[src/rtl/interrupt_controller_pkg.sv]
// irq_pkg: shared state, source and cause definitions for the interrupt controller.
package irq_pkg;
    typedef enum logic [1:0] {IDLE, REQ, ACTIVE} state_e;
    localparam int SRC_SSW  = 0;
    localparam int SRC_MSW  = 1;
    localparam int SRC_STIM = 2;
    localparam int SRC_MTIM = 3;
    localparam int SRC_SEXT = 4;
    localparam int SRC_MEXT = 5;
    localparam logic [5:0] CAUSE_SSW         = 6'h01;
    localparam logic [5:0] CAUSE_MSW         = 6'h03;
    localparam logic [5:0] CAUSE_STIM        = 6'h05;
    localparam logic [5:0] CAUSE_MTIM        = 6'h07;
    localparam logic [5:0] CAUSE_SEXT        = 6'h09;
    localparam logic [5:0] CAUSE_MEXT        = 6'h0B;
    localparam logic [5:0] CAUSE_CUSTOM_BASE = 6'h10;
    localparam logic [5:0] CAUSE_NONE        = 6'h1F;
    // Standard sources use odd codes 2*i+1; custom ones count up from the custom base.
    function automatic logic [5:0] cause_of(int idx);
        return idx <= SRC_MEXT ? 6'(2 * idx + 1) : 6'(int'(CAUSE_CUSTOM_BASE) + idx - (SRC_MEXT + 1));
    endfunction
endpackage

[src/rtl/interrupt_controller_if.sv]
// irq_if: interrupt sources, CSR controls and trap handshake between controller and core.
interface irq_if #(parameter int NUM_SRC = 16, parameter int CODE_W = 6);
    logic [NUM_SRC-1:0] irq_in;
    logic [NUM_SRC-1:0] irq_en;
    logic               global_ie;
    logic [NUM_SRC-1:0] clr_pending;
    logic               trap_ack;
    logic               mret;
    logic               trap_req;
    logic [CODE_W-1:0]  trap_cause;
    logic [NUM_SRC-1:0] irq_pending;
    logic               busy;
    modport master (
        input  irq_in, irq_en, global_ie, clr_pending, trap_ack, mret,
        output trap_req, trap_cause, irq_pending, busy
    );
    modport slave (
        output irq_in, irq_en, global_ie, clr_pending, trap_ack, mret,
        input  trap_req, trap_cause, irq_pending, busy
    );
endinterface

[src/rtl/interrupt_controller_priority_encoder.sv]
// irq_priority_encoder: lowest qualified source index wins; yields its cause code.
module irq_priority_encoder
    import irq_pkg::*;
#(
    parameter int NUM_SRC = 16,
    parameter int CODE_W  = 6,
    parameter int IDX_W   = $clog2(NUM_SRC)
) (
    input  logic [NUM_SRC-1:0] qual_i,
    output logic [CODE_W-1:0]  cause_o,
    output logic [IDX_W-1:0]   idx_o,
    output logic               valid_o
);
    assign valid_o = |qual_i;
    always_comb begin
        cause_o = CODE_W'(CAUSE_NONE);
        idx_o   = '0;
        for (int i = NUM_SRC - 1; i >= 0; i--) begin
            if (qual_i[i]) begin
                cause_o = CODE_W'(cause_of(i));
                idx_o   = IDX_W'(i);
            end
        end
    end
endmodule

[src/rtl/interrupt_controller.sv]
// interrupt_controller: synchronises sources into mip, arbitrates by fixed priority
// and runs a non-nesting request/ack/mret sequence toward the core's trap entry.
module interrupt_controller
    import irq_pkg::*;
#(
    parameter int NUM_SRC     = 16,
    parameter int CODE_W      = 6,
    parameter int SYNC_STAGES = 2
) (
    input logic   clk,
    input logic   rst_n,
    irq_if.master bus
);
    localparam int IDX_W = $clog2(NUM_SRC);
    logic [SYNC_STAGES-1:0][NUM_SRC-1:0] sync_q;
    logic [NUM_SRC-1:0] hist_q, pend_q, pend_d, rise, qual, ack_clr;
    state_e             state_q, state_d;
    logic [CODE_W-1:0]  cause_q, cause_d, enc_cause;
    logic [IDX_W-1:0]   src_q, src_d, enc_idx;
    logic               enc_valid;

    irq_priority_encoder #(.NUM_SRC(NUM_SRC), .CODE_W(CODE_W)) u_enc (
        .qual_i (qual),
        .cause_o(enc_cause),
        .idx_o  (enc_idx),
        .valid_o(enc_valid)
    );

    assign rise    = sync_q[SYNC_STAGES-1] & ~hist_q;
    assign qual    = pend_q & bus.irq_en;
    assign ack_clr = (state_q == REQ && bus.trap_ack) ? NUM_SRC'(1) << src_q : '0;
    // A fresh edge beats both the ack clear and the software clear.
    assign pend_d  = rise | (pend_q & ~ack_clr & ~bus.clr_pending);

    always_comb begin
        state_d = state_q;
        cause_d = cause_q;
        src_d   = src_q;
        case (state_q)
            IDLE: if (bus.global_ie && enc_valid) begin
                state_d = REQ;
                cause_d = enc_cause;
                src_d   = enc_idx;
            end
            REQ:     state_d = bus.trap_ack ? ACTIVE : (!bus.global_ie ? IDLE : REQ);
            ACTIVE:  state_d = bus.mret ? IDLE : ACTIVE;
            default: state_d = IDLE;
        endcase
    end

    always_ff @(posedge clk or negedge rst_n) begin
        if (!rst_n) begin
            sync_q  <= '0;
            hist_q  <= '0;
            pend_q  <= '0;
            state_q <= IDLE;
            cause_q <= CODE_W'(CAUSE_NONE);
            src_q   <= '0;
        end else begin
            sync_q[0] <= bus.irq_in;
            for (int s = 1; s < SYNC_STAGES; s++) sync_q[s] <= sync_q[s-1];
            hist_q  <= sync_q[SYNC_STAGES-1];
            pend_q  <= pend_d;
            state_q <= state_d;
            cause_q <= cause_d;
            src_q   <= src_d;
        end
    end

    assign bus.trap_req    = state_q == REQ;
    assign bus.busy        = state_q != IDLE;
    assign bus.trap_cause  = state_q == IDLE ? enc_cause : cause_q;
    assign bus.irq_pending = pend_q;
endmodule

[src/flat_wrapper.sv]
// flat-port wrapper written by rule: the top's interface ports become plain ports
module interrupt_controller_flat import irq_pkg::*;
#(
    parameter int NUM_SRC     = 16,
    parameter int CODE_W      = 6,
    parameter int SYNC_STAGES = 2
)
  (clk, rst_n, bus_irq_in, bus_irq_en, bus_global_ie, bus_clr_pending, bus_trap_ack, bus_mret, bus_trap_req, bus_trap_cause, bus_irq_pending, bus_busy);
  irq_if #(.NUM_SRC(NUM_SRC), .CODE_W(CODE_W)) bus_i ();
  input logic clk;
  input logic rst_n;
  input wire logic [$bits(bus_i.irq_in)-1:0] bus_irq_in;
  input wire logic [$bits(bus_i.irq_en)-1:0] bus_irq_en;
  input wire logic [$bits(bus_i.global_ie)-1:0] bus_global_ie;
  input wire logic [$bits(bus_i.clr_pending)-1:0] bus_clr_pending;
  input wire logic [$bits(bus_i.trap_ack)-1:0] bus_trap_ack;
  input wire logic [$bits(bus_i.mret)-1:0] bus_mret;
  output wire logic [$bits(bus_i.trap_req)-1:0] bus_trap_req;
  output wire logic [$bits(bus_i.trap_cause)-1:0] bus_trap_cause;
  output wire logic [$bits(bus_i.irq_pending)-1:0] bus_irq_pending;
  output wire logic [$bits(bus_i.busy)-1:0] bus_busy;
  assign bus_i.irq_in = bus_irq_in;
  assign bus_i.irq_en = bus_irq_en;
  assign bus_i.global_ie = bus_global_ie;
  assign bus_i.clr_pending = bus_clr_pending;
  assign bus_i.trap_ack = bus_trap_ack;
  assign bus_i.mret = bus_mret;
  assign bus_trap_req = bus_i.trap_req;
  assign bus_trap_cause = bus_i.trap_cause;
  assign bus_irq_pending = bus_i.irq_pending;
  assign bus_busy = bus_i.busy;
  interrupt_controller #(.NUM_SRC(NUM_SRC), .CODE_W(CODE_W), .SYNC_STAGES(SYNC_STAGES)) u_core (.clk(clk), .rst_n(rst_n), .bus(bus_i));
endmodule
[config.mk]
export PLATFORM = ihp-sg13g2
export DESIGN_NAME = interrupt_controller_flat
export DESIGN_NICKNAME = d
export VERILOG_FILES = /design/src/rtl/interrupt_controller_pkg.sv /design/src/rtl/interrupt_controller_if.sv /design/src/rtl/interrupt_controller_priority_encoder.sv /design/src/rtl/interrupt_controller.sv /design/src/flat_wrapper.sv
export SDC_FILE = /design/constraint.sdc
export NUM_CORES = 1
export LEC_CHECK = 0
export ABC_AREA = 1
export BUFFER_PORTS_ARGS = -buffer_cell sg13g2_buf_2
export CAP_MARGIN = 30
export CORE_MARGIN = 20
export CORE_UTILIZATION = 57
export CTS_CLUSTER_SIZE = 7
export DETAILED_ROUTE_END_ITERATION = 8
export GPL_TIMING_DRIVEN = 0
export HOLD_SLACK_MARGIN = 0.12
export PLACE_DENSITY = 0.95
export REMOVE_ABC_BUFFERS = 1
export SETUP_SLACK_MARGIN = 0.4
export SYNTH_ARGS = -nofsm -noshare
export SYNTH_HDL_FRONTEND = slang
export SYNTH_SLANG_ARGS = --single-unit
[constraint.sdc]
create_clock -name clk -period 1.5 [get_ports clk]
set_input_delay 0.15 -clock clk [delete_from_list [all_inputs] [get_ports clk]]
set_output_delay 0.15 -clock clk [all_outputs]
set_load 0.02 [all_outputs]
Word-level counts from Yosys, hierarchy flattened
Index checks and enable logic that the tools add are counted.
{ "word_totals": {"ff_bits": 76, "inputBits": 53, "output_inout_bits": 24, "elab_cells": 64} }
{ "op_classes": {"eq_ne": 3, "n_shift": 1, "muxes": 39, "n_bitwise": 8, "n_reduce_logical": 6} }
{ "ops": {"columns": ["cell", "count"], "rows": [
  ["$mux W6", 16],
  ["$and A16 B16 Y16", 4],
  ["$mux W4", 16],
  ["$not A16 Y16", 3],
  ["$mux W16", 1],
  ["$or A16 B16 Y16", 1],
  ["$reduce_or A16 Y1", 1],
  ["$shl A1 B4 Y16 const A", 1],
  ["$mux W2", 3],
  ["$pmux W2 S3", 1],
  ["$mux W3", 1],
  ["$eq A2 B1 Y1 const B", 1],
  ["$eq A2 B2 Y1 const B", 1],
  ["$logic_and A1 B1 Y1", 2],
  ["$logic_not A2 Y1", 1],
  ["$ne A2 B1 Y1 const B", 1],
  ["$reduce_and A2 Y1", 1],
  ["$reduce_bool A2 Y1", 1],
  ["$mux W1", 1]
]} }

Logic depth before layout (Yosys ltp)
Gate-level depths: netlist (run 1).
{ "depth": {"word_depth": 18, "mapped_depth": 14, "mapped_depth_nobuf": 14} }

Modules after synthesis
Synthesis (run 1) repeated with hierarchy kept, for this count alone.
{ "hier_totals": {"hier_cells": 314, "area_unflattened_um2": 5622.8} }
{ "by_module_without_submodules": {"columns": ["module", "instances", "cells_per_inst", "area_per_inst_um2", "seq_area_each_um2"], "rows": [
  ["interrupt_controller", 1, 249, 5065.8, 3723.1],
  ["irq_priority_encoder", 1, 65, 557.0, 0.0]
]} }

Least setup slack after synthesis (run 1)
No wires, ideal clock.
{ "synth_timing": {"kind": "flip-flop to output port", "start": "register u_core.pend_q[13] (netlist: u_core.bus.irq_pending[13])", "end": "output bus_trap_cause[1]", "arrival_ns": 0.924, "required_ns": 1.350, "path_slack_ns": 0.426, "path_stages_with_launch": 14, "path_cell_list": "dfrbpq_1 -> nand2_2 -> nand3_1 -> nand2_2 -> nand2_1 -> nand2_1 -> nand2_2 -> nand2_1 -> nand2_1 -> nand2_1 -> nand2_1 -> nand2_1 -> nand2b_1 -> nand2_1"} }
{ "synth_between": {"elab_chain_len": 16} }
{ "synth_lines": {"columns": ["element", "line", "rtl"], "rows": [
  ["start, declared", "interrupt_controller.sv:16", "logic [NUM_SRC-1:0] hist_q, pend_q, pend_d, rise, qual, ack_clr;"],
  ["start signal, assigned", "interrupt_controller.sv:63", "pend_q <= pend_d;"],
  ["$and A16 B16 Y16", "interrupt_controller.sv:30", "assign qual = pend_q & bus.irq_en;"],
  ["$mux W6 (14 in a row)", "interrupt_controller_priority_encoder.sv:19", "if (qual_i[i]) begin"],
  ["$mux W6", "interrupt_controller.sv:72", "assign bus.trap_cause = state_q == IDLE ? enc_cause : cause_q;"],
  ["end, declared", "flat_wrapper.sv:19", "output wire logic [$bits(bus_i.trap_cause)-1:0] bus_trap_cause;"]
]} }
No other way between the ends.

Worst setup path after layout (run 1)
Same ends and word-level chain as after synthesis.

==> results.py, run 1 <==
metrics = {
    "status": {
        "outcome": "finished, violations left",
        "violations": "max-fanout violations",
    },
    "timing": {
        "setup_viol": 0,
        "slew_violations": 0,
        "drv_fanout": 1,
        "min_period_over_period_pct": 99.94,
        "finalClockSkew_ps": 3.990,
        "tightest_slew_ps": 249.9,
        "setup_slack_ps": 0.8986,
        "fin_crit_ps": 1499,
        "max_freq_mhz": 667.1,
        "whs_ps": 127.4,
        "slew_headroom_pct": 90.03,
        "rsz0062_at_grt": "true",
        "hold_violations": 0,
    },
    "worst_setup_path": {
        "worst_ep_arrival_time_ps": 1350,
        "critPathKind": "flop to output pin",
        "endpoint_kind": "output pin",
        "path_cells": "nand2_2 -> nand3_1 -> nand2_2 -> nand2_2 -> nand2_2 -> nand2_2 -> nand2_2 -> nand2_2 -> nand2_2 -> nand2_2 -> nand2_2 -> nand2b_1 -> nand2_1 -> buf_2",
        "cpMostUsedCell": "nand2_2",
        "required_ps": 1350,
        "critPathMaxStageDelay_ps": 190,
        "crit_slowest_cell": "dfrbpq_2",
        "start_kind": "flop",
        "crit_fanout": 3,
    },
    "clock_tree": {
        "clk_path_buf_depth": 2,
        "cts_tree": "done",
        "clock_latency_ps": 330,
        "cts-buffers-inserted": 17,
        "cts-root-buf": "buf_4",
        "clkSinkCount": 75,
        "path_clk_slew_ps": 30,
        "htree_num_levels": 4,
    },
    "drt": {
        "totalWireLength_mm": 15.02,
        "drtIter0Drc": 231,
        "remaining_drc_errors": 0,
        "vias": 2974,
        "antenna_left": 0,
        "wl_per_cell_um": 31.23,
        "routed_via_density": 6.183,
        "dr.pass1.iters": 4,
    },
    "floorplan": {
        "die_h_um": 137.3,
        "die_area_um2": 18850,
        "io_pins": 77,
        "die_w_um": 137.3,
        "fp-row-count": 25,
        "core_area_um2": 9163,
        "tap_cells": 0,
        "start_util_pct": 58.89,
    },
    "final_layout": {
        "syn2layout_area_growth_pct": 46.94,
        "final_net_count": 531,
        "postLayoutCoreUtil_pct": 86.53,
        "final_cell_mix": "86 x buf_2, 66 x buf_1, 58 x dfrbpq_1",
        "mostFrequentLayoutCell": "buf_2",
        "num_antenna_cells": 0,
        "drive_gt1_share_pct": 41.16,
    },
    "logic_synthesis": {
        "synth_cell_types": 21,
        "ys_warn_count": 1,
        "ys_ff_latch": 75,
        "syn_area_um2": 5396,
        "seq_area_frac_synth_pct": 68.09,
        "avgSynthCellArea_um2": 19.91,
        "syn_inst": 271,
    },
    "power_and_ir_drop": {
        "seqPwrFrac_pct": 55.2,
        "cellInternalPower_w": 0.004226,
        "power_switching_w": 0.001274,
        "p_leak_nw": 162.3,
        "switching_share_pct": 23.17,
        "p_comb_share_pct": 20.6,
        "peakVddDrop_v": 0.006839,
        "p_per_area_nw_per_um2": 693.7,
        "pwr-share-clk_pct": 24.2,
    },
    "grt": {
        "grt_max_degree": 17,
        "antenna_found_initial": 0,
        "track_usage_pct": 10.02,
        "grt_pass1_wl_mm": 20.37,
        "grt_overflow": 0,
        "grt_pass1_vias": 2769,
    },
    "flow_run": {
        "drv_cap": 0,
    },
    "placement": {
        "pre_cts_slack_ps": 246.9,
        "hpwl_mm": 7.923,
        "io_buffers": 75,
        "gp_congestion": 0.5309,
    },
    "hold_path": {
        "hold_class": "input port to asynchronous set/reset pin",
    },
}
==> worst max-delay path, delay by kind of cell (launching register included) <==
family	cells	cell delay (ps)
and+or+nand+nor	13	720
buffers and inverters	1	100
DFF	1	190
==> cells by family after synthesis <==
group,Yosys count,share of synthesized area [%]
flip-flops,75,68.09
AO/OA/AOI/OAI,36,6.153
buffers and inverters,42,4.775
other,1,0.1345
AND/OR/NAND/NOR,117,20.85
==> routing by layer <==
metal   vias to the layer above  GRT usage [%]  routed length, µm
Metal1                     1371              -                  -
Metal2                     1355          28.82               7860
Metal3                      239          12.44               5223
Metal4                        9          1.158               1868
Metal5                        -              0                 68
==> flip-flops by register name, indices dropped and copies added, names as in the netlist <==
signal / flops
u_core.sync_q: 32
u_core.bus.irq_pending: 16
u_core.hist_q: 16
u_core.cause_q: 5
u_core.src_q: 4
u_core.state_q: 2
==> synth_stat cells (all sizes together) <==
| cell | number | area, µm² |
|---|---|---|
| nor2 | 14 | 119.8 |
| a21oi | 10 | 96.16 |
| nand2 | 54 | 457.2 |
| nand4 | 16 | 174.2 |
| buf | 5 | 52.62 |
| nor2b | 3 | 34.47 |
| nand2b | 4 | 36.29 |
| dfrbpq | 75 | 3674 |
| inv | 37 | 205.0 |
| tielo | 1 | 7.258 |
| nand3 | 5 | 45.36 |
| nor3 | 2 | 18.14 |
| nand3b | 18 | 228.6 |
| o21ai | 26 | 235.9 |
| nor4 | 1 | 10.89 |
==> power groups by stage <==
stage	registers, W	clock network [W]	logic [W]
CTS	0.00301	0.00133	0.000882
detailed placement	0.00302	0	0.000722
global route	0.00304	0.00142	0.00121
floorplan	0.00305	0	0.000364
finish	0.00303	0.00133	0.00114
global placement	0.00306	0	0.000606
==> cell type report <==
cell class | count | area, µm²
clock buffers | 17 | 391.9
inverters | 37 | 228.6
multi-input cells | 153 | 1613
fillers | 257 | 1234
tie cells | 1 | 7.258
repair buffers | 193 | 1956
flip-flops and latches | 75 | 3705
clock inverters | 5 | 27.22
==> per-stage QoR <==
stage / area, µm² / TNS (ps) / total power, W / instances
2_1_floorplan: 5343 / 0 / 0.003415 / 266
3_3_place_gp: 6024 / 0 / 0.003668 / 341
6_report: 7929 / 0 / 0.005501 / 481
5_1_grt: 7929 / -184.3 / 0.005672 / 481
4_1_cts: 7570 / 0 / 0.005224 / 457
3_5_place_dp: 6162 / 0 / 0.003745 / 360
==> what timing repair did <==
action	4_1_cts	5_1_grt
endpoints found under the setup margin	17	33
pin swaps	12	23
resized for setup	37	49
hold buffers	36	0
setup buffers	39	24
endpoints found under the hold margin	36	0
==> path summary, 6_finish.rpt <==
check / startpoint / end / slack, ps / depth (start not counted)
worst max-delay path: u_core.bus.irq_pending[13] / bus_trap_cause[1] / 0.9 / 14
worst min-delay path: rst_n / u_core.sync_q[17] / 130 / 2
worst max register to register: u_core.bus.irq_pending[13] / u_core.cause_q[0] / 80 / 15
worst min register to register: u_core.sync_q[5] / u_core.sync_q[21] / 190 / 0
max in group asynchronous: rst_n / u_core.bus.irq_pending[13] / 730 / 4
min in group clk: bus_irq_en[0] / u_core.cause_q[1] / 160 / 4
Note: power is estimated with default switching activity, not from simulation.
==> run 2, diff against run 1 <==
--- a/config.mk
+++ b/config.mk
@@ -5,11 +5,10 @@
 export SDC_FILE = /design/constraint.sdc
 export NUM_CORES = 1
 export LEC_CHECK = 0
-export ABC_AREA = 1
 export BUFFER_PORTS_ARGS = -buffer_cell sg13g2_buf_2
 export CAP_MARGIN = 30
 export CORE_MARGIN = 20
-export CORE_UTILIZATION = 57
+export CORE_UTILIZATION = 56
 export CTS_CLUSTER_SIZE = 7
 export DETAILED_ROUTE_END_ITERATION = 8
 export GPL_TIMING_DRIVEN = 0
==> run 2 against run 1 <==
The flow finishes with violations (max-fanout violations, negative setup slack); non-clock buffer count rose by 3; sequential cell count is the same; synthesized cell count down 8.1%; power grew 1.1%; largest cell class unchanged; largest power group unchanged; final area fell by 2.6%; critical endpoint is now bus_trap_cause[0]; clock skew up 4.0 ps; highest routed layer unchanged.
==> results.py, run 2 <==
metrics = {
    "status": {
        "outcome": "finished, violations left",
        "violations": "max-fanout violations, negative setup slack",
    },
    "worst_setup_path": {
        "endpoint_kind": "output pin",
        "critPathKind": "flop to output pin",
        "crit_fanout": 3,
        "required_ps": 1350,
        "r2r_start": "u_core.bus.irq_pending[7]",
        "cp-startpoint": "u_core.bus.irq_pending[7]",
        "worst_ep_arrival_time_ps": 1430,
        "start_kind": "flop",
    },
    "power_and_ir_drop": {
        "peakVddDrop_v": 0.01001,
        "switching_share_pct": 22.99,
        "seqPwrFrac_pct": 55.6,
        "p_comb_share_pct": 19.8,
        "p_leak_nw": 153.5,
        "power_switching_w": 0.001278,
        "p_per_area_nw_per_um2": 719.8,
        "pwr-share-clk_pct": 24.6,
        "cellInternalPower_w": 0.004281,
    },
    "logic_synthesis": {
        "avgSynthCellArea_um2": 21.15,
        "syn_area_um2": 5265,
        "synth.most_common_cell": "dfrbpq_1",
        "ys.flop_type": "dfrbpq_1",
        "ys_ff_latch": 75,
        "synth_top_area_share_pct": 69.79,
        "synth_area_leaders": "dfrbpq_1 70%, o21ai_1 7.8%, nor2b_1 3.1%",
        "synth_cell_types": 25,
        "syn_inst": 249,
        "seq_area_frac_synth_pct": 69.79,
        "synth_commonest_cells": "75 x dfrbpq_1, 45 x o21ai_1, 23 x inv_1",
        "yosys.area.top_type": "dfrbpq_1",
        "ys_warn_count": 1,
    },
    "final_layout": {
        "syn2layout_area_growth_pct": 46.66,
        "mostFrequentLayoutCell": "buf_2",
        "regMostFlops": "u_core.sync_q",
        "largest_register_ffs": 32,
        "final_net_count": 514,
        "instances_no_fill": 464,
        "n_fill_cell": 209,
        "drive_gt1_share_pct": 31.25,
        "final_cell_mix": "83 x buf_2, 68 x buf_1, 65 x dfrbpq_1",
        "num_antenna_cells": 0,
    },
    "clock_tree": {
        "path_clk_slew_ps": 40,
        "cts-buffers-inserted": 17,
        "htree_num_levels": 4,
        "cts_tree": "done",
        "cts-root-buf": "buf_4",
        "clk_path_buf_depth": 2,
        "clkSinkCount": 75,
        "clock_latency_ps": 340,
    },
    "placement": {
        "gp_congestion": 0.5416,
        "io_buffers": 75,
        "hpwl_mm": 8.044,
        "dp_cells": 335,
    },
    "drt": {
        "totalWireLength_mm": 16.35,
        "dr.pass1.iters": 4,
        "drtIter0Drc": 449,
        "antenna_left": 0,
        "vias": 3149,
        "wl_per_cell_um": 35.23,
        "routed_via_density": 6.787,
        "remaining_drc_errors": 0,
    },
    "timing": {
        "setup_viol": 6,
        "whs_ps": 148.2,
        "min_period_over_period_pct": 105.3,
        "slew_violations": 0,
        "fin_crit_ps": 1580,
        "drv_fanout": 1,
        "rsz0062_at_grt": "true",
        "finalClockSkew_ps": 7.951,
        "tightest_slew_ps": 276.8,
        "slew_headroom_pct": 88.96,
        "max_freq_mhz": 632.9,
        "setup_slack_ps": -79.98,
        "hold_violations": 0,
    },
    "floorplan": {
        "fp-row-count": 24,
        "tap_cells": 0,
        "io_pins": 77,
        "start_util_pct": 60.16,
        "die_area_um2": 18760,
        "die_w_um": 137.0,
        "die_h_um": 137.0,
        "core_area_um2": 8753,
    },
    "grt": {
        "grt_pass1_vias": 2835,
        "antenna_found_initial": 0,
        "track_usage_pct": 10.43,
        "grt_max_degree": 17,
        "grt_pass1_wl_mm": 21.07,
        "grt_overflow": 0,
    },
    "hold_path": {
        "hold_class": "input port to asynchronous set/reset pin",
    },
    "flow_run": {
        "drv_cap": 0,
    },
}
run 2: kinds of logic (layout without fill, tap and decap cells):
family / after synthesis / after routing / synth area share [%]
AOI/OAI and AO/OA: 71 / 71 / 12.88
buffers and inverters: 26 / 241 / 3.653
DFF: 75 / 75 / 69.79
muxes: 3 / 3 / 1.103
other: 1 / 1 / 0.1378
and+or+nand+nor: 73 / 73 / 12.44
run 2: cell type report:
| class | instances | area (µm²) | area share (%) |
|---|---|---|---|
| inverter | 23 | 127.0 | 1.645 |
| timing repair buffer | 196 | 2018 | 26.13 |
| tie | 1 | 7.258 | 0.09398 |
| clock inverter | 5 | 27.22 | 0.3524 |
| clock buffer | 17 | 391.9 | 5.075 |
| multi-input combinational | 147 | 1459 | 18.89 |
| sequential | 75 | 3692 | 47.81 |
run 2: critical path, cell delays in order, from the launching register on:
cell	delay, ps
dfrbpq_2	200
buf_2	110
a22oi_1	110
a221oi_1	240
o21ai_1	130
nand3_1	100
and2_1	100
buf_2	100
run 2: final timing paths:
kind                                      to  slack, ps  cells past startpoint
max in group asynchronous  u_core.sync_q[19]        610                      4
hold / removal             u_core.hist_q[14]        150                      2
min in group clk           u_core.sync_q[28]        190                      0
hold reg to reg            u_core.sync_q[28]        190                      0
setup reg to reg           u_core.cause_q[0]        -80                     13
setup / recovery           bus_trap_cause[0]        -80                      7
run 2: timing repair:
action	4_1_cts	5_1_grt
setup buffers	62	10
endpoints found under the setup margin	23	24
hold buffers	35	0
endpoints found under the hold margin	36	0
pin swaps	27	18
gates resized for setup	19	27
run 2: per-layer routing:
metal / GRT usage [%] / wire length (µm) / up-vias
Metal1: - / - / 1337
Metal3: 12.25 / 5337 / 368
Metal5: 0 / 58 / -
Metal4: 3.059 / 2973 / 13
Metal2: 28.98 / 7977 / 1431
run 2: metrics by stage:
stage / util, % / total power, W / TNS (ps) / setup slack [ps] / cell area, µm²
6_report: 88.23 / 0.005558 / -273.1 / -79.98 / 7722
5_1_grt: 88.23 / 0.005696 / -694.3 / -145.5 / 7722
4_1_cts: 85.84 / 0.005244 / 0 / 88.80 / 7513
3_5_place_dp: 68.33 / 0.003722 / 0 / 135.5 / 5980
3_3_place_gp: 67.16 / 0.003678 / -1656 / -241.6 / 5879
2_1_floorplan: - / 0.003434 / -97.46 / -39.05 / 5198
run 2: power groups by stage:
| stage | Sequential [W] | Combinational (W) | Clock, W |
|---|---|---|---|
| after floorplan | 0.00306 | 0.000375 | 0 |
| after detailed placement | 0.00306 | 0.000658 | 0 |
| after global placement | 0.00306 | 0.000622 | 0 |
| after global routing | 0.00310 | 0.00114 | 0.00146 |
| final | 0.00309 | 0.00110 | 0.00137 |
| after CTS | 0.00305 | 0.000852 | 0.00134 |
==> run 3, diff against run 2 <==
--- a/config.mk
+++ b/config.mk
@@ -5,15 +5,16 @@
 export SDC_FILE = /design/constraint.sdc
 export NUM_CORES = 1
 export LEC_CHECK = 0
+export ABC_AREA = 1
 export BUFFER_PORTS_ARGS = -buffer_cell sg13g2_buf_2
-export CAP_MARGIN = 30
+export CAP_MARGIN = 10
 export CORE_MARGIN = 20
-export CORE_UTILIZATION = 56
+export CORE_UTILIZATION = 57
 export CTS_CLUSTER_SIZE = 7
 export DETAILED_ROUTE_END_ITERATION = 8
 export GPL_TIMING_DRIVEN = 0
 export HOLD_SLACK_MARGIN = 0.12
-export PLACE_DENSITY = 0.95
+export PLACE_DENSITY_LB_ADDON = 0.25
 export REMOVE_ABC_BUFFERS = 1
 export SETUP_SLACK_MARGIN = 0.4
 export SYNTH_ARGS = -nofsm -noshare
==> run 3 against run 2 <==
The flow still finishes with violations (max-fanout violations, negative setup slack); count of clock-buffer cells in the layout unchanged; register-to-register slack improved by 110 ps; non-clock buffer count decreased by 25; highest routed layer unchanged; global-route usage decreased by 2.1 points; critical path type unchanged; final area about the same; sequential share of layout area about the same; worst hold slack improved by 13 ps; sequential power decreased by 3%; setup slack improved by 80 ps; largest power group unchanged.
==> results.py, run 3 (synthesis results as in run 1) <==
metrics = {
    "final_layout": {
        "regMostFlops": "u_core.sync_q",
        "num_antenna_cells": 0,
        "mostFrequentLayoutCell": "buf_2",
        "ff_latch_area_um2": 3690,
        "n_fill_cell": 301,
        "multi_input_area_um2": 1564,
        "syn2layout_area_growth_pct": 43.17,
        "final_cell_mix": "80 x buf_2, 66 x dfrbpq_1, 47 x buf_1",
        "final_net_count": 509,
        "largest_register_ffs": 32,
        "postLayoutCoreUtil_pct": 84.32,
        "drive_gt1_share_pct": 36.82,
    },
    "timing": {
        "fin_crit_ps": 1500,
        "max_freq_mhz": 666.5,
        "setup_viol": 1,
        "finalClockSkew_ps": 5.975,
        "min_period_over_period_pct": 100.0,
        "hold_violations": 0,
        "rsz0062_at_grt": "true",
        "setup_slack_ps": -0.4766,
        "drv_fanout": 1,
        "fin_tns_setup_ps": -0.4766,
        "tightest_slew_ps": 256.9,
        "slew_headroom_pct": 89.76,
        "slew_violations": 0,
    },
    "power_and_ir_drop": {
        "p_per_area_nw_per_um2": 691.8,
        "peakVddDrop_v": 0.007697,
        "p_leak_nw": 165.6,
    },
    "worst_setup_path": {
        "start_kind": "flop",
        "worst_ep_arrival_time_ps": 1350,
        "endpoint_kind": "output pin",
        "critPathKind": "flop to output pin",
        "rrSetupSlack_ps": 30,
        "crit_fanout": 4,
        "required_ps": 1350,
    },
    "clock_tree": {
        "cts-buffers-inserted": 17,
        "path_clk_slew_ps": 30,
        "cts-root-buf": "buf_4",
        "clk_path_buf_depth": 2,
        "clkSinkCount": 75,
        "htree_num_levels": 4,
        "cts_tree": "done",
        "clock_latency_ps": 330,
    },
    "grt": {
        "track_usage_pct": 8.335,
        "grt_pass1_wl_mm": 17.10,
        "grt_util_metal3_pct": 10.89,
        "grt_max_degree": 17,
        "use_metal4_pct": 1.158,
        "grt_busiest_layer": "Metal2",
        "grt_overflow": 0,
        "antenna_found_initial": 0,
        "use_metal2_pct": 23.05,
        "grt_pass1_vias": 2548,
    },
    "drt": {
        "remaining_drc_errors": 0,
        "dr.pass1.iters": 4,
        "totalWireLength_mm": 11.62,
        "drtIter0Drc": 140,
        "wl_per_cell_um": 25.31,
        "vias": 2575,
        "routed_via_density": 5.610,
        "antenna_left": 0,
    },
    "floorplan": {
        "die_area_um2": 18850,
        "fp-row-count": 25,
        "die_h_um": 137.3,
        "core_area_um2": 9163,
        "die_w_um": 137.3,
        "tap_cells": 0,
        "start_util_pct": 58.89,
        "io_pins": 77,
    },
    "placement": {
        "gp_congestion": 0.5155,
        "io_buffers": 75,
        "hpwl_mm": 7.826,
    },
    "status": {
        "violations": "max-fanout violations, negative setup slack",
        "outcome": "finished, violations left",
    },
    "flow_run": {
        "drv_cap": 0,
    },
    "hold_path": {
        "hold_class": "input port to flop",
    },
}
-- run 3: path summary, 6_finish.rpt --
path | startpoint | endpoint | cells past startpoint
max in group asynchronous | rst_n | u_core.sync_q[28] | 5
min in group asynchronous | rst_n | u_core.hist_q[6] | 3
min | bus_irq_en[2] | u_core.src_q[0] | 6
max reg2reg | u_core.bus.irq_pending[13] | u_core.cause_q[4] | 17
max | u_core.bus.irq_pending[6] | bus_trap_cause[3] | 6
min reg2reg | u_core.sync_q[8] | u_core.sync_q[24] | 0
-- run 3: what timing repair did --
action                                  4_1_cts  5_1_grt
endpoints found under the hold margin        38        1
gates resized for setup                      28       27
hold buffers                                 38        1
pin swaps                                     6       14
setup buffers                                24       13
endpoints found under the setup margin       14       30
-- run 3: final cells by class --
cell class,instances,share of cell area [%]
clock buffer,17,5.073
timing repair buffer,171,23.58
inverter,37,2.889
multi-input combinational,153,20.24
tie,1,0.09394
clock inverter,5,0.3523
sequential,75,47.77
-- run 3: critical path: stages, from the launching register on --
cell      delay [ps]
dfrbpq_1         190
nand2_1           80
nand2_2          110
nor4_1           260
o21ai_1          170
a21oi_1          100
buf_2            110
-- run 3: through the flow --
| step | worst slack, ps | hold WS [ps] | cell area (µm²) | power [W] | instances |
|---|---|---|---|---|---|
| 2_1_floorplan | 426.3 | 182.2 | 5343 | 0.003415 | 266 |
| 3_3_place_gp | 220.0 | 183.9 | 6024 | 0.003669 | 341 |
| 3_5_place_dp | 252.1 | 184.2 | 6169 | 0.003748 | 361 |
| 4_1_cts | 49.07 | 92.11 | 7477 | 0.005201 | 445 |
| 5_1_grt | -109.7 | 164.9 | 7726 | 0.005525 | 459 |
| 6_report | -0.4766 | 161.3 | 7726 | 0.005344 | 459 |
-- run 3: routing by layer --
metal	vias to the layer above	wire [µm]	share of wire, %
Metal1	1322	-	-
Metal2	1150	6693	58
Metal3	100	4059	35
Metal4	3	858	7.4
Metal5	-	4	0.034
-- run 3: power by group --
part / switching, W / internal, W
Sequential: 0.0000822 / 0.00293
Clock: 0.000511 / 0.000812
Combinational: 0.000566 / 0.000442
Total: 0.00116 / 0.00418
